[src/rtl/spi_slave_port_pkg.sv]
// Shared definitions for the SPI slave endpoint: frame width default and FSM encoding.
package spi_slave_port_pkg;

    localparam int unsigned DATA_N_DEFAULT      = 8;
    localparam int unsigned SYNC_STAGES_DEFAULT = 2;

    typedef enum logic [1:0] {
        ST_IDLE  = 2'd0,
        ST_LOAD  = 2'd1,
        ST_SHIFT = 2'd2
    } state_t;

endpackage

[src/rtl/spi_pin_sync.sv]
// Multi-flop synchroniser for one SPI pin with registered rise/fall pulses
// taken from the synchronised level and its one-cycle-delayed copy.
module spi_pin_sync #(
    parameter int unsigned SYNC_STAGES = 2
) (
    input  logic clk,
    input  logic n_reset,
    input  logic i_pin,
    output logic o_level,
    output logic o_rise,
    output logic o_fall
);

    logic [SYNC_STAGES-1:0] r_sync;
    logic                   r_last;
    logic                   r_rise;
    logic                   r_fall;

    always_ff @(posedge clk) begin
        if (!n_reset) begin
            r_sync <= '0;
            r_last <= 1'b0;
            r_rise <= 1'b0;
            r_fall <= 1'b0;
        end else begin
            r_sync <= {r_sync[SYNC_STAGES-2:0], i_pin};
            r_last <= r_sync[SYNC_STAGES-1];
            r_rise <= r_sync[SYNC_STAGES-1] & ~r_last;
            r_fall <= ~r_sync[SYNC_STAGES-1] & r_last;
        end
    end

    assign o_level = r_sync[SYNC_STAGES-1];
    assign o_rise  = r_rise;
    assign o_fall  = r_fall;

endmodule

[src/rtl/spi_slave_port.sv]
// SPI slave endpoint on the system clock: oversampled pins, byte deserialiser
// into an rx holding register, and a single-entry tx buffer serialised on miso.
module spi_slave_port
    import spi_slave_port_pkg::*;
#(
    parameter bit          CPOL        = 1'b0,
    parameter bit          CPHA        = 1'b0,
    parameter int unsigned DATA_N      = DATA_N_DEFAULT,
    parameter int unsigned SYNC_STAGES = SYNC_STAGES_DEFAULT
) (
    input  logic              clk,
    input  logic              n_reset,
    input  logic              cs,
    input  logic              sck,
    input  logic              mosi,
    output logic              miso,
    output logic              miso_oe,
    input  logic [DATA_N-1:0] tx_data,
    input  logic              tx_we,
    output logic              tx_empty,
    output logic [DATA_N-1:0] rx_data,
    output logic              rx_full,
    input  logic              rx_rd,
    output logic              overrun,
    output logic              underrun
);

    localparam int unsigned CNT_W = $clog2(DATA_N);

    logic w_cs_s, w_cs_fall, w_unused_cs_rise;
    logic w_sck_rise, w_sck_fall, w_unused_sck_level;
    logic w_mosi_s, w_unused_mosi_rise, w_unused_mosi_fall;
    logic w_lead_edge, w_sample_edge, w_shift_edge;
    logic [DATA_N-1:0] w_load_val;

    state_t            r_state;
    logic [CNT_W-1:0]  r_bit_cnt;
    logic [DATA_N-2:0] r_rx_sh;
    logic [DATA_N-1:0] r_tx_sh;
    logic [DATA_N-1:0] r_tx_buf;
    logic [DATA_N-1:0] r_rx_data;
    logic              r_tx_empty;
    logic              r_rx_full;
    logic              r_overrun;
    logic              r_underrun;
    logic              r_pend_under;
    logic              r_miso;
    logic              r_miso_oe;

    spi_pin_sync #(.SYNC_STAGES(SYNC_STAGES)) u_sync_cs (
        .clk(clk), .n_reset(n_reset), .i_pin(cs),
        .o_level(w_cs_s), .o_rise(w_unused_cs_rise), .o_fall(w_cs_fall)
    );

    spi_pin_sync #(.SYNC_STAGES(SYNC_STAGES)) u_sync_sck (
        .clk(clk), .n_reset(n_reset), .i_pin(sck),
        .o_level(w_unused_sck_level), .o_rise(w_sck_rise), .o_fall(w_sck_fall)
    );

    spi_pin_sync #(.SYNC_STAGES(SYNC_STAGES)) u_sync_mosi (
        .clk(clk), .n_reset(n_reset), .i_pin(mosi),
        .o_level(w_mosi_s), .o_rise(w_unused_mosi_rise), .o_fall(w_unused_mosi_fall)
    );

    // Leading edge leaves the idle level; CPHA picks which edge samples.
    assign w_lead_edge   = (CPOL == 1'b1) ? w_sck_fall : w_sck_rise;
    assign w_sample_edge = (CPHA == 1'b1) ? (w_sck_rise ^ w_sck_fall) & ~w_lead_edge : w_lead_edge;
    assign w_shift_edge  = (CPHA == 1'b1) ? w_lead_edge : (w_sck_rise ^ w_sck_fall) & ~w_lead_edge;

    // A same-cycle tx_we bypasses the buffer; an empty buffer sends all ones.
    assign w_load_val = tx_we      ? tx_data :
                        r_tx_empty ? {DATA_N{1'b1}} : r_tx_buf;

    always_ff @(posedge clk) begin
        if (!n_reset) begin
            r_state      <= ST_IDLE;
            r_bit_cnt    <= '0;
            r_rx_sh      <= '0;
            r_tx_sh      <= '0;
            r_tx_buf     <= '0;
            r_rx_data    <= '0;
            r_tx_empty   <= 1'b1;
            r_rx_full    <= 1'b0;
            r_overrun    <= 1'b0;
            r_underrun   <= 1'b0;
            r_pend_under <= 1'b0;
            r_miso       <= 1'b1;
            r_miso_oe    <= 1'b0;
        end else begin
            r_overrun  <= 1'b0;
            r_underrun <= 1'b0;
            if (rx_rd) begin
                r_rx_full <= 1'b0;
            end
            if (tx_we) begin
                r_tx_buf   <= tx_data;
                r_tx_empty <= 1'b0;
            end
            if (w_cs_s) begin
                r_state      <= ST_IDLE;
                r_bit_cnt    <= '0;
                r_miso       <= 1'b1;
                r_miso_oe    <= 1'b0;
                r_pend_under <= 1'b0;
            end else begin
                case (r_state)
                    ST_IDLE: begin
                        if (w_cs_fall) begin
                            r_state <= ST_LOAD;
                        end
                    end
                    ST_LOAD: begin
                        r_tx_empty   <= 1'b1;
                        r_pend_under <= r_tx_empty & ~tx_we;
                        r_miso_oe    <= 1'b1;
                        r_state      <= ST_SHIFT;
                        if (CPHA == 1'b0) begin
                            r_miso  <= w_load_val[DATA_N-1];
                            r_tx_sh <= {w_load_val[DATA_N-2:0], 1'b0};
                        end else begin
                            r_tx_sh <= w_load_val;
                        end
                    end
                    ST_SHIFT: begin
                        if (w_sample_edge) begin
                            // Underrun is flagged once the dummy byte actually starts moving.
                            if (r_bit_cnt == '0) begin
                                r_underrun <= r_pend_under;
                            end
                            if (r_bit_cnt == CNT_W'(DATA_N - 1)) begin
                                r_rx_data <= {r_rx_sh, w_mosi_s};
                                r_rx_full <= 1'b1;
                                r_overrun <= r_rx_full & ~rx_rd;
                                r_bit_cnt <= '0;
                                r_state   <= ST_LOAD;
                            end else begin
                                r_rx_sh   <= {r_rx_sh[DATA_N-3:0], w_mosi_s};
                                r_bit_cnt <= r_bit_cnt + CNT_W'(1);
                            end
                        end
                        // In CPHA=0 the edge after the last sample must not disturb the reloaded MSB.
                        if (w_shift_edge && ((CPHA == 1'b1) || (r_bit_cnt != '0))) begin
                            r_miso  <= r_tx_sh[DATA_N-1];
                            r_tx_sh <= {r_tx_sh[DATA_N-2:0], 1'b0};
                        end
                    end
                    default: begin
                        r_state <= ST_IDLE;
                    end
                endcase
            end
        end
    end

    assign miso     = r_miso;
    assign miso_oe  = r_miso_oe;
    assign tx_empty = r_tx_empty;
    assign rx_data  = r_rx_data;
    assign rx_full  = r_rx_full;
    assign overrun  = r_overrun;
    assign underrun = r_underrun;

endmodule

[config.mk]
export PLATFORM = ihp-sg13g2
export DESIGN_NAME = spi_slave_port
export DESIGN_NICKNAME = d
export VERILOG_FILES = /design/src/rtl/spi_slave_port_pkg.sv /design/src/rtl/spi_pin_sync.sv /design/src/rtl/spi_slave_port.sv
export SDC_FILE = /design/constraint.sdc
export NUM_CORES = 1
export LEC_CHECK = 0
export ABC_AREA = 1
export BUFFER_PORTS_ARGS = -buffer_cell sg13g2_buf_2
export CORE_MARGIN = 20
export CORE_UTILIZATION = 40
export CTS_CLUSTER_DIAMETER = 40
export DETAILED_ROUTE_END_ITERATION = 6
export PLACE_DENSITY_LB_ADDON = 0.08
export SLEW_MARGIN = 20
export SYNTH_ARGS = -nofsm -noshare
export SYNTH_HDL_FRONTEND = slang
export SYNTH_SLANG_ARGS = --single-unit
[constraint.sdc]
create_clock -name clk -period 1.1 [get_ports clk]
set_input_delay 0.22 -clock clk [delete_from_list [all_inputs] [get_ports clk]]
set_output_delay 0.22 -clock clk [all_outputs]
set_load 0.1 [all_outputs]
## Word-level counts from Yosys, hierarchy flattened

Index checks and enable logic that the tools add are counted.
W data, S select, Z words.

- Bits of input ports: 15
- Bits in registers: 54
- Output and inout bits: 14
- Word-level logic and storage cells: 79

- $add $sub $neg: 1
- Muxes and demuxes: 19
- Reduce and logical (&&, ||, !) cells: 14
- Bitwise gates (word level): 17
- Equal/unequal tests: 7

Operators by type and width:

| operator | number |
|---|---|
| $mux W8 | 3 |
| $pmux W8 S2 | 1 |
| $not A1 Y1 | 10 |
| $reduce_or A5 Y1 | 2 |
| $mux W1 | 9 |
| $reduce_and A4 Y1 | 2 |
| $and A1 B1 Y1 | 6 |
| $mux W2 | 3 |
| $pmux W2 S3 | 1 |
| $reduce_and A3 Y1 | 2 |
| $ne A2 B1 Y1 const B | 2 |
| $ne A2 B2 Y1 const B | 2 |
| $reduce_and A2 Y1 | 2 |
| $add A3 B1 Y3 const B | 1 |
| $eq A3 B3 Y1 const B | 1 |
| $logic_not A3 Y1 | 1 |
| $mux W3 | 1 |
| $reduce_bool A3 Y1 | 1 |
| $eq A2 B1 Y1 const B | 1 |
| $eq A2 B2 Y1 const B | 1 |
| $logic_not A2 Y1 | 1 |
| $pmux W1 S2 | 1 |
| $reduce_bool A2 Y1 | 1 |
| $reduce_or A2 Y1 | 1 |
| other kinds (2) | 2 |

## Depth between registers and ports, before layout

Gate-level depths: netlist of the first run.

- Depth after elaboration: 5
- Mapped depth: 9
- Mapped depth without buffers: 9

## Hierarchy

Synthesis of the first run repeated with hierarchy kept, for this count alone.

- Cell total of the unflattened synthesis: 284
- Area total of the unflattened synthesis: 4,592.1 um2

Modules (own cells, without submodules):

| module | area an instance (um2) | instances | cells an instance | seq. area each (um2) |
|---|---|---|---|---|
| spi_slave_port | 3,557.8 | 1 | 233 | 2,057.5 |
| spi_pin_sync | 344.7 | 3 | 17 | 244.9 |

## Worst setup path after synthesis of the first run

No wires, ideal clock.

- Kind: reg2reg
- From: register r_tx_empty, in the netlist tx_empty
- To: register r_tx_sh[2]
- Path slack: 8 ps
- Period minus slack after synthesis: 1,092 ps
- Required time: 979 ps
- Cell stages (with the launch flop): 8
- Path buffers: 0
- Arrival: 972 ps
- Library setup time: 121 ps
- Cells stage by stage: dfrbpq_1 inv_1 nor2_1 nor2_1 nand2_1 nand2_1 nand3_1 nor2b_1

- Longest elaborated chain between the ends: 3

Ends and longest elaborated chain:

| item | RTL line | text |
|---|---|---|
| start, declared | spi_slave_port.sv:42 | `logic r_tx_empty;` |
| start signal, assigned | spi_slave_port.sv:82 | `r_tx_empty <= 1'b1;` |
| start signal, assigned | spi_slave_port.sv:97 | `r_tx_empty <= 1'b0;` |
| start signal, assigned | spi_slave_port.sv:113 | `r_tx_empty <= 1'b1;` |
| $mux W8 | spi_slave_port.sv:72 | `r_tx_empty ? {DATA_N{1'b1}} : r_tx_buf;` |
| $mux W8 | spi_slave_port.sv:71 | `assign w_load_val = tx_we ? tx_data :` |
| $pmux W8 S2 | spi_slave_port.sv:106 | `case (r_state)` |
| end signal, assigned | spi_slave_port.sv:119 | `r_tx_sh <= {w_load_val[DATA_N-2:0], 1'b0};` |
| end signal, assigned | spi_slave_port.sv:121 | `r_tx_sh <= w_load_val;` |
| end signal, assigned | spi_slave_port.sv:144 | `r_tx_sh <= {r_tx_sh[DATA_N-2:0], 1'b0};` |
| end, declared | spi_slave_port.sv:39 | `logic [DATA_N-1:0] r_tx_sh;` |

No other way between the ends.
A chain may end at the register's enable or synchronous reset.

## Final worst setup path of the first run

- From: register r_state[1]
- To: register r_rx_sh[0]

- Longest elaborated chain between the ends: 2

Ends and longest elaborated chain:

| item | RTL line | text |
|---|---|---|
| start, declared | spi_slave_port.sv:36 | `state_t r_state;` |
| start signal, assigned | spi_slave_port.sv:76 | `r_state <= ST_IDLE;` |
| start signal, assigned | spi_slave_port.sv:100 | `r_state <= ST_IDLE;` |
| start signal, assigned | spi_slave_port.sv:109 | `r_state <= ST_LOAD;` |
| $eq A2 B2 Y1 | spi_slave_port.sv:106 |  |
| $reduce_and A4 Y1 (no line) | - |  |
| end signal, assigned | spi_slave_port.sv:137 | `r_rx_sh <= {r_rx_sh[DATA_N-3:0], w_mosi_s};` |
| end, declared | spi_slave_port.sv:38 | `logic [DATA_N-2:0] r_rx_sh;` |

No other way between the ends.

==> results_dict.tcl, run 1 <==
set metrics [dict create \
    maxCapViolCount 0 \
    tightest_slew_ns 0.258 \
    synth-seq-area-share 0.594 \
    antenna_left 0 \
    status "completed" \
    finalHoldViolCount 0 \
    endpoint_kind "flip-flop" \
    criticalPathCategory "reg2reg" \
    drv_fanout 0 \
    routed_wl_mm 6.11 \
    vdd_drop_max_v 0.00533 \
    area_growth_pct 20.5 \
    grt_max_degree 9 \
    first_global_vias 1798 \
    gr-usage-all-layers 0.0428 \
    viasPerCell 4.58 \
    final-setup-viol-count 0 \
    cts_tree "built" \
    clock_skew_ns 0.00802 \
    gp_congestion 0.483 \
    grt_pass1_wl_mm 10.3 \
    yosysUniqueCellTypes 21 \
    yosys_warnings 1 \
    fp.dieArea_mm2 0.0209 \
    io_pins 29 \
    diodes 0 \
    clkTransAtPathRegs_ns 0.05 \
    power_density_mw_per_mm2 671 \
    initial_utilization 0.427 \
    overflow 0 \
    coreArea_mm2 0.0102 \
    fmaxAchievable_mhz 997 \
    routedWlPerCell_um 16.0 \
    hold_ws_ns 0.127 \
    power_mw 3.53 \
    numPortBuffers 28 \
    drive_above_1_share 0.157 \
    num_rows 26 \
    layout_worst_path_cycle_share 0.912 \
    wl_metal2_mm 3.57 \
    drc_errors 0 \
    die_h_um 145 \
    dieWidth_um 145 \
    syn_inst 273 \
    rsz0062_at_grt "yes" \
    route.vias.total 1749 \
    antenna_found_initial 0 \
    avgSynthCellArea_um2 16.0 \
    clk_path_buf_depth 2 \
    rr_worst_depth 8 \
    wl_metal3_mm 2.52 \
    drv_slew 0 \
    insertion_delay_ns 0.24 \
    netlist_area_mm2 0.00437 \
    cp_data_arrival_time_ns 1.12 \
    ys_ff_latch 53 \
    cts_buffers 9 \
    root_buffer "buf_4" \
    nets 396 \
    hold_class "in2reg" \
    crit_path_max_fanout 8 \
    worstHoldPathCells 3 \
    crit_required_ns 1.22 \
    fin_crit_ns 1.00 \
    cp-start-kind "flip-flop" \
    taps 0 \
    numClockSinks 53 \
    dp_hpwl_mm 4.63 \
    top_layer "Metal4" \
    leakage_nw 326 \
    slew_headroom 0.897 \
    drtIter0Drc 56 \
    cts_max_level 3 \
    firstDrtPassIters 4 \
    dr_wl_metal4_um 20 \
]
-- final cells by class --
type	count	area [µm²]
clock buffers	9	131
clock inverters	3	16.3
fillers	621	4970
inverters	47	258
multi-input cells	165	1430
flip-flops and latches	53	2600
tie cells	53	385
repair buffers	52	446
-- worst max-delay path: stages (launching register included) --
cell	delay (ns)
dfrbpq_2	0.21
inv_2	0.04
nor2_2	0.08
nand2_2	0.08
nor2_2	0.10
nand2_2	0.10
buf_2	0.13
o21ai_1	0.10
a21oi_1	0.05
-- stage by stage --
stage	util	setup slack, ns	instances	area (µm²)	setup TNS (ns)
CTS	0.509	0.0111	376	5210	0
global route	0.514	-0.0178	382	5270	-0.0181
detailed placement	0.495	0.0318	364	5070	0
finish	0.514	0.0967	382	5270	0
global placement	0.495	0.0701	364	5070	0
floorplan	-	0.00750	325	4750	0
-- routing by layer --
metal | up-vias | global-route usage
Metal1 | 1045 | -
Metal2 | 696 | 0.110
Metal3 | 8 | 0.0664
Metal4 | 0 | 0
Metal5 | - | 0
-- where the power goes --
part           internal (mW)  total, mW  switching (mW)
clock network          0.310      0.717           0.407
logic                 0.0592      0.171           0.111
registers               2.64       2.65         0.00908
-- kinds of logic after synthesis --
logic type,share of synthesized area
simple gates,0.227
buf+inv,0.0764
flops,0.594
compound gates,0.100
other cells,0.00166
-- timing repair --
| action | CTS | global route |
|---|---|---|
| setup buffers | 0 | 6 |
| hold buffers | 0 | 0 |
| endpoints found under the setup margin | 0 | 14 |
| gates resized for setup | 0 | 3 |
-- sequential cells by signal, summed over array words and instances (netlist names) --
signal	flops
u_sync_sck.o_fall	1
overrun	1
tx_empty	1
r_state	2
r_rx_sh	7
r_bit_cnt	3
u_sync_sck.r_last	1
u_sync_cs.o_fall	1
r_tx_buf	8
u_sync_sck.r_sync	2
rx_data	8
u_sync_mosi.r_sync	2
u_sync_cs.r_sync	2
u_sync_cs.r_last	1
underrun	1
miso	1
r_tx_sh	7
rx_full	1
u_sync_sck.o_rise	1
r_pend_under	1
miso_oe	1
-- path summary, 6_finish.rpt --
check	start	end	slack (ns)
setup / recovery	r_state[1]	r_rx_sh[0]	0.1
setup reg to reg	r_state[1]	r_rx_sh[0]	0.1
hold reg to reg	u_sync_sck.r_last	u_sync_sck.o_rise	0.25
hold / removal	sck	u_sync_sck.r_sync[0]	0.13
-- cells in the mapped netlist --
master,n,area (µm²)
dfrbpq_1,53,2600
buf_4,1,14.5
a21oi_1,14,127
inv_2,1,7.26
nor3_1,3,27.2
inv_1,46,250
nor3_2,1,16.3
nor4_1,1,10.9
buf_8,1,23.6
a21oi_2,9,131
nand2_2,5,54.4
tiehi,1,7.26
buf_1,4,29.0
nand2b_1,16,145
nor2_2,2,21.8
nand2_1,56,406
nand3_1,11,99.8
o21ai_1,20,181
nor2b_1,8,72.6
nor2_1,19,138
buf_2,1,9.07
-- cell usage in the layout, fill, tap and decap left out --
| master | Yosys | layout |
|---|---|---|
| a21oi_1 | 14 | 14 |
| dfrbpq_2 | 0 | 1 |
| nand2_2 | 5 | 5 |
| nor3_2 | 1 | 1 |
| nand2b_1 | 16 | 16 |
| nor2b_1 | 8 | 8 |
| tiehi | 1 | 53 |
| buf_1 | 4 | 20 |
| nand2_1 | 56 | 56 |
| inv_1 | 46 | 49 |
| a21oi_2 | 9 | 9 |
| inv_2 | 1 | 1 |
| buf_4 | 1 | 11 |
| dfrbpq_1 | 53 | 52 |
| nor2_1 | 19 | 19 |
| nand3_1 | 11 | 11 |
| o21ai_1 | 20 | 20 |
| buf_2 | 1 | 30 |
| nor3_1 | 3 | 3 |
| nor2_2 | 2 | 2 |
| nor4_1 | 1 | 1 |
Power figures use the tool's default switching activity.
==> inputs of run 2 (changes only) <==
==> constraint.sdc (replaced) <==
create_clock -name clk -period 1.1 [get_ports clk]
set_input_delay 0.11 -clock clk [delete_from_list [all_inputs] [get_ports clk]]
set_output_delay 0.11 -clock clk [all_outputs]
set_load 0.1 [all_outputs]
==> results_dict.tcl, run 2 (synthesized netlist as in run 1, its figures left out) <==
set metrics [dict create \
    cts_max_level 3 \
    power_density_mw_per_mm2 663 \
    grt_pass1_wl_mm 10.5 \
    gp_congestion 0.482 \
    multi_input_area_mm2 0.00143 \
    area_growth_pct 22.2 \
    final_cell_area_mm2 0.00534 \
    criticalPathCategory "reg2reg" \
    die_h_um 145 \
    ff_latch_area_mm2 0.00260 \
    diodes 0 \
    numPortBuffers 28 \
    finalHoldViolCount 0 \
    route.vias.total 1737 \
    vdd_drop_max_v 0.0105 \
    antenna_left 0 \
    cts_tree "built" \
    io_pins 29 \
    drive_above_1_share 0.158 \
    root_buffer "buf_4" \
    r2r-end "r_tx_sh[2]" \
    clk_path_buf_depth 2 \
    overflow 0 \
    drv_fanout 0 \
    rr_worst_depth 9 \
    gr-usage-all-layers 0.0446 \
    tightest_slew_ns 0.219 \
    antenna_found_initial 0 \
    cp-start-kind "flip-flop" \
    hp-start "rx_rd" \
    cp_data_arrival_time_ns 1.12 \
    drc_errors 0 \
    fmaxAchievable_mhz 993 \
    postLayoutCoreUtil 0.521 \
    final-setup-viol-count 0 \
    viasPerCell 4.50 \
    rsz0062_at_grt "no" \
    reg2reg_from "r_state[0]" \
    crit_end "r_tx_sh[2]" \
    maxCapViolCount 0 \
    hold_class "in2reg" \
    dieWidth_um 145 \
    endpoint_kind "flip-flop" \
    rrSetupSlack_ns 0.09 \
    coreArea_mm2 0.0102 \
    crit_path_max_fanout 7 \
    fp.dieArea_mm2 0.0209 \
    hold_ws_ns 0.0950 \
    num-fill-cells 619 \
    routed_wl_mm 6.32 \
    initial_utilization 0.427 \
    setup_tns_ns 0 \
    cts_buffers 9 \
    clkTransAtPathRegs_ns 0.05 \
    nets 400 \
    dpl_cell_area_mm2 0.00509 \
    firstDrtPassIters 4 \
    dp_hpwl_mm 4.71 \
    fin_crit_ns 1.01 \
    final_common_cell "nand2_1" \
    worstSetupStartpoint "r_state[0]" \
    grt_max_degree 9 \
    insertion_delay_ns 0.23 \
    crit_required_ns 1.21 \
    clock_skew_ns 0.00386 \
    first_global_vias 1833 \
    num_rows 26 \
    leakage_nw 322 \
    taps 0 \
    numClockSinks 53 \
    drv_slew 0 \
    routedWlPerCell_um 16.4 \
    status "completed" \
    slew_headroom 0.913 \
    layout_worst_path_cycle_share 0.915 \
    final_cell_mix "56 x nand2_1, 53 x tiehi, 52 x dfrbpq_1, 49 x inv_1, 30 x buf_2" \
    drtIter0Drc 63 \
]
-- run 2: worst min-delay path by stage --
stage	to	slack [ns]	depth (start not counted)
6_report	overrun	0.09	3
5_1_grt	overrun	0.08	3
4_1_cts	u_sync_cs.r_sync[0]	0.002	3
3_5_place_dp	u_sync_sck.r_sync[1]	0.24	2
3_3_place_gp	u_sync_sck.o_rise	0.24	1
2_1_floorplan	u_sync_cs.r_sync[0]	0.19	2
-- run 2: stage by stage --
stage / setup slack, ns / instances / total power, mW
3_3_place_gp: 0.0985 / 364 / 2.86
3_5_place_dp: 0.0833 / 364 / 2.86
4_1_cts: 0.0696 / 376 / 3.58
5_1_grt: 0.0174 / 386 / 3.68
6_report: 0.0932 / 386 / 3.54
2_1_floorplan: 0.00750 / 325 / 2.80
-- run 2: timing repair --
action | 4_1_cts | 5_1_grt
hold endpoints to repair | 0 | 3
hold buffers | 0 | 3
resized for setup | 0 | 1
endpoints found under the setup margin | 0 | 8
setup buffers | 0 | 7
-- run 2: power breakdown --
| group | switching [mW] | internal [mW] |
|---|---|---|
| combinational | 0.114 | 0.0671 |
| clock | 0.404 | 0.310 |
| sequential | 0.00913 | 2.64 |
-- run 2: area by class of cell --
type | count | area share
Tie cell | 53 | 0.0721
Multi-Input combinational cell | 165 | 0.268
Clock buffer | 9 | 0.0245
Clock inverter | 3 | 0.00306
Timing Repair Buffer | 56 | 0.0972
Sequential cell | 53 | 0.487
Inverter | 47 | 0.0483
-- run 2: critical path, stage by stage, from the launching register on --
cell and delay [ns]:
dfrbpq_1 0.20, inv_1 0.05, nand2_1 0.10, nor2_1 0.08, nand2_1 0.10, nand2_2 0.07
nand2_2 0.11, nand2_1 0.06, nand2_1 0.05, nor2b_1 0.06
-- run 2: per-layer routing --
metal,vias up,wire [µm],global-route usage
Metal1,1051,-,-
Metal5,-,0,0
Metal2,679,3540,0.111
Metal4,0,56,0
Metal3,7,2720,0.0723
==> inputs of run 3 (changes only) <==
--- a/config.mk
+++ b/config.mk
@@ -7,6 +7,8 @@
 export LEC_CHECK = 0
 export ABC_AREA = 1
 export BUFFER_PORTS_ARGS = -buffer_cell sg13g2_buf_2
+export CELL_PAD_IN_SITES_DETAIL_PLACEMENT = 1
+export CELL_PAD_IN_SITES_GLOBAL_PLACEMENT = 1
 export CORE_MARGIN = 20
 export CORE_UTILIZATION = 40
 export CTS_CLUSTER_DIAMETER = 40
==> results_dict.tcl, run 3 (synthesized netlist as in run 1, its figures left out) <==
set metrics [dict create \
    status "completed" \
    area_growth_pct 21.1 \
    diodes 0 \
    gp_congestion 0.477 \
    dieWidth_um 145 \
    worstSetupStartpoint "r_state[1]" \
    grt_max_degree 9 \
    numClockSinks 53 \
    routedWlPerCell_um 18.2 \
    firstDrtPassIters 4 \
    gr-usage-all-layers 0.0476 \
    setup_tns_ns 0 \
    final_cell_mix "55 x nand2_1, 53 x dfrbpq_1, 53 x tiehi, 49 x inv_1, 30 x buf_2" \
    antenna_found_initial 0 \
    setup_ws_ns 0.0788 \
    drtIter0Drc 69 \
    cpPeakStageDelay_ns 0.22 \
    cts_max_level 3 \
    power_mw 3.54 \
    hp-start "mosi" \
    crit_path_max_fanout 8 \
    crit_chain "inv_2 > nor2_2 > nand2_2 > nor2_2 > nand2_2 > buf_4 > o21ai_1 > a21oi_1" \
    min_to "u_sync_mosi.r_sync[0]" \
    drv_slew 0 \
    dr_wl_metal4_um 34 \
    cts_buffers 9 \
    reg2reg_from "r_state[1]" \
    fmaxAchievable_mhz 979 \
    rrSetupSlack_ns 0.08 \
    coreArea_mm2 0.0102 \
    cp-start-kind "flip-flop" \
    power_density_mw_per_mm2 669 \
    criticalPathCategory "reg2reg" \
    dp.cells 364 \
    fp.dieArea_mm2 0.0209 \
    clkTransAtPathRegs_ns 0.05 \
    maxCapViolCount 0 \
    hold_class "in2reg" \
    antenna_left 0 \
    numPortBuffers 28 \
    pre_cts_ws_ns 0.0740 \
    final_common_cell "nand2_1" \
    clk_path_buf_depth 2 \
    r2r-end "r_rx_sh[1]" \
    tightest_slew_ns 0.239 \
    worstHoldPathCells 3 \
    layout_worst_path_cycle_share 0.928 \
    critical_path.slowest_cell "dfrbpq_1" \
    insertion_delay_ns 0.23 \
    routed_wl_mm 6.91 \
    nets 394 \
    overflow 0 \
    leakage_nw 292 \
    viasPerCell 4.71 \
    drc_errors 0 \
    taps 0 \
    crit_required_ns 1.22 \
    num_rows 26 \
    cp_data_arrival_time_ns 1.14 \
    hold_ws_ns 0.0213 \
    io_pins 29 \
    first_global_vias 1937 \
    final_cell_area_mm2 0.00529 \
    grt_pass1_wl_mm 11.3 \
    cts_tree "built" \
    wl_metal2_mm 4.02 \
    drive_above_1_share 0.166 \
    drv_fanout 0 \
    clock_skew_ns 0.00346 \
    endpoint_kind "flip-flop" \
    postLayoutCoreUtil 0.517 \
    instances_no_fill 380 \
    finalHoldViolCount 0 \
    dp_hpwl_mm 5.38 \
    fin_crit_ns 1.02 \
    final-setup-viol-count 0 \
    rr_worst_depth 8 \
    route.vias.total 1790 \
    vdd_drop_max_v 0.00859 \
    dpl_cell_area_mm2 0.00508 \
    die_h_um 145 \
    root_buffer "buf_4" \
    initial_utilization 0.427 \
    slew_headroom 0.905 \
    wl_metal3_mm 2.86 \
]
[run 3: layout make-up]
| type | instances | area, µm² |
|---|---|---|
| multi-input cells | 165 | 1440 |
| inverters | 47 | 258 |
| clock buffers | 9 | 131 |
| tie cells | 53 | 385 |
| repair buffers | 50 | 464 |
| clock inverters | 3 | 16.3 |
| fillers | 727 | 4950 |
| flip-flops and latches | 53 | 2600 |
[run 3: timing repair]
action,CTS,global route
setup buffers,0,3
gates resized for setup,0,5
endpoints found under the setup margin,0,16
hold endpoints to repair,0,1
hold buffers,0,1
[run 3: worst max-delay path: cells and delay by family (launching register included)]
family	cells	cell delay, ns
buffers and inverters	2	0.17
and+or+nand+nor	4	0.35
AOI/OAI and AO/OA	2	0.15
DFF	1	0.22
[run 3: worst max-delay path by stage]
stage / slack (ns) / to / cells past startpoint
2_1_floorplan: 0.008 / r_tx_sh[2] / 7
3_3_place_gp: 0.11 / rx_data[3] / 8
3_5_place_dp: 0.07 / r_rx_sh[1] / 8
4_1_cts: 0.06 / rx_data[2] / 8
5_1_grt: -0.006 / r_rx_sh[1] / 8
6_report: 0.08 / r_rx_sh[1] / 8
[run 3: layer usage]
layer,global-route usage,part of all wire
Metal2,0.124,0.58
Metal3,0.0725,0.41
Metal4,0,0.0049
Metal5,0,0
[run 3: report_power, final]
part,internal (mW),switching (mW)
Clock,0.310,0.401
Combinational,0.0630,0.116
Sequential,2.64,0.00944
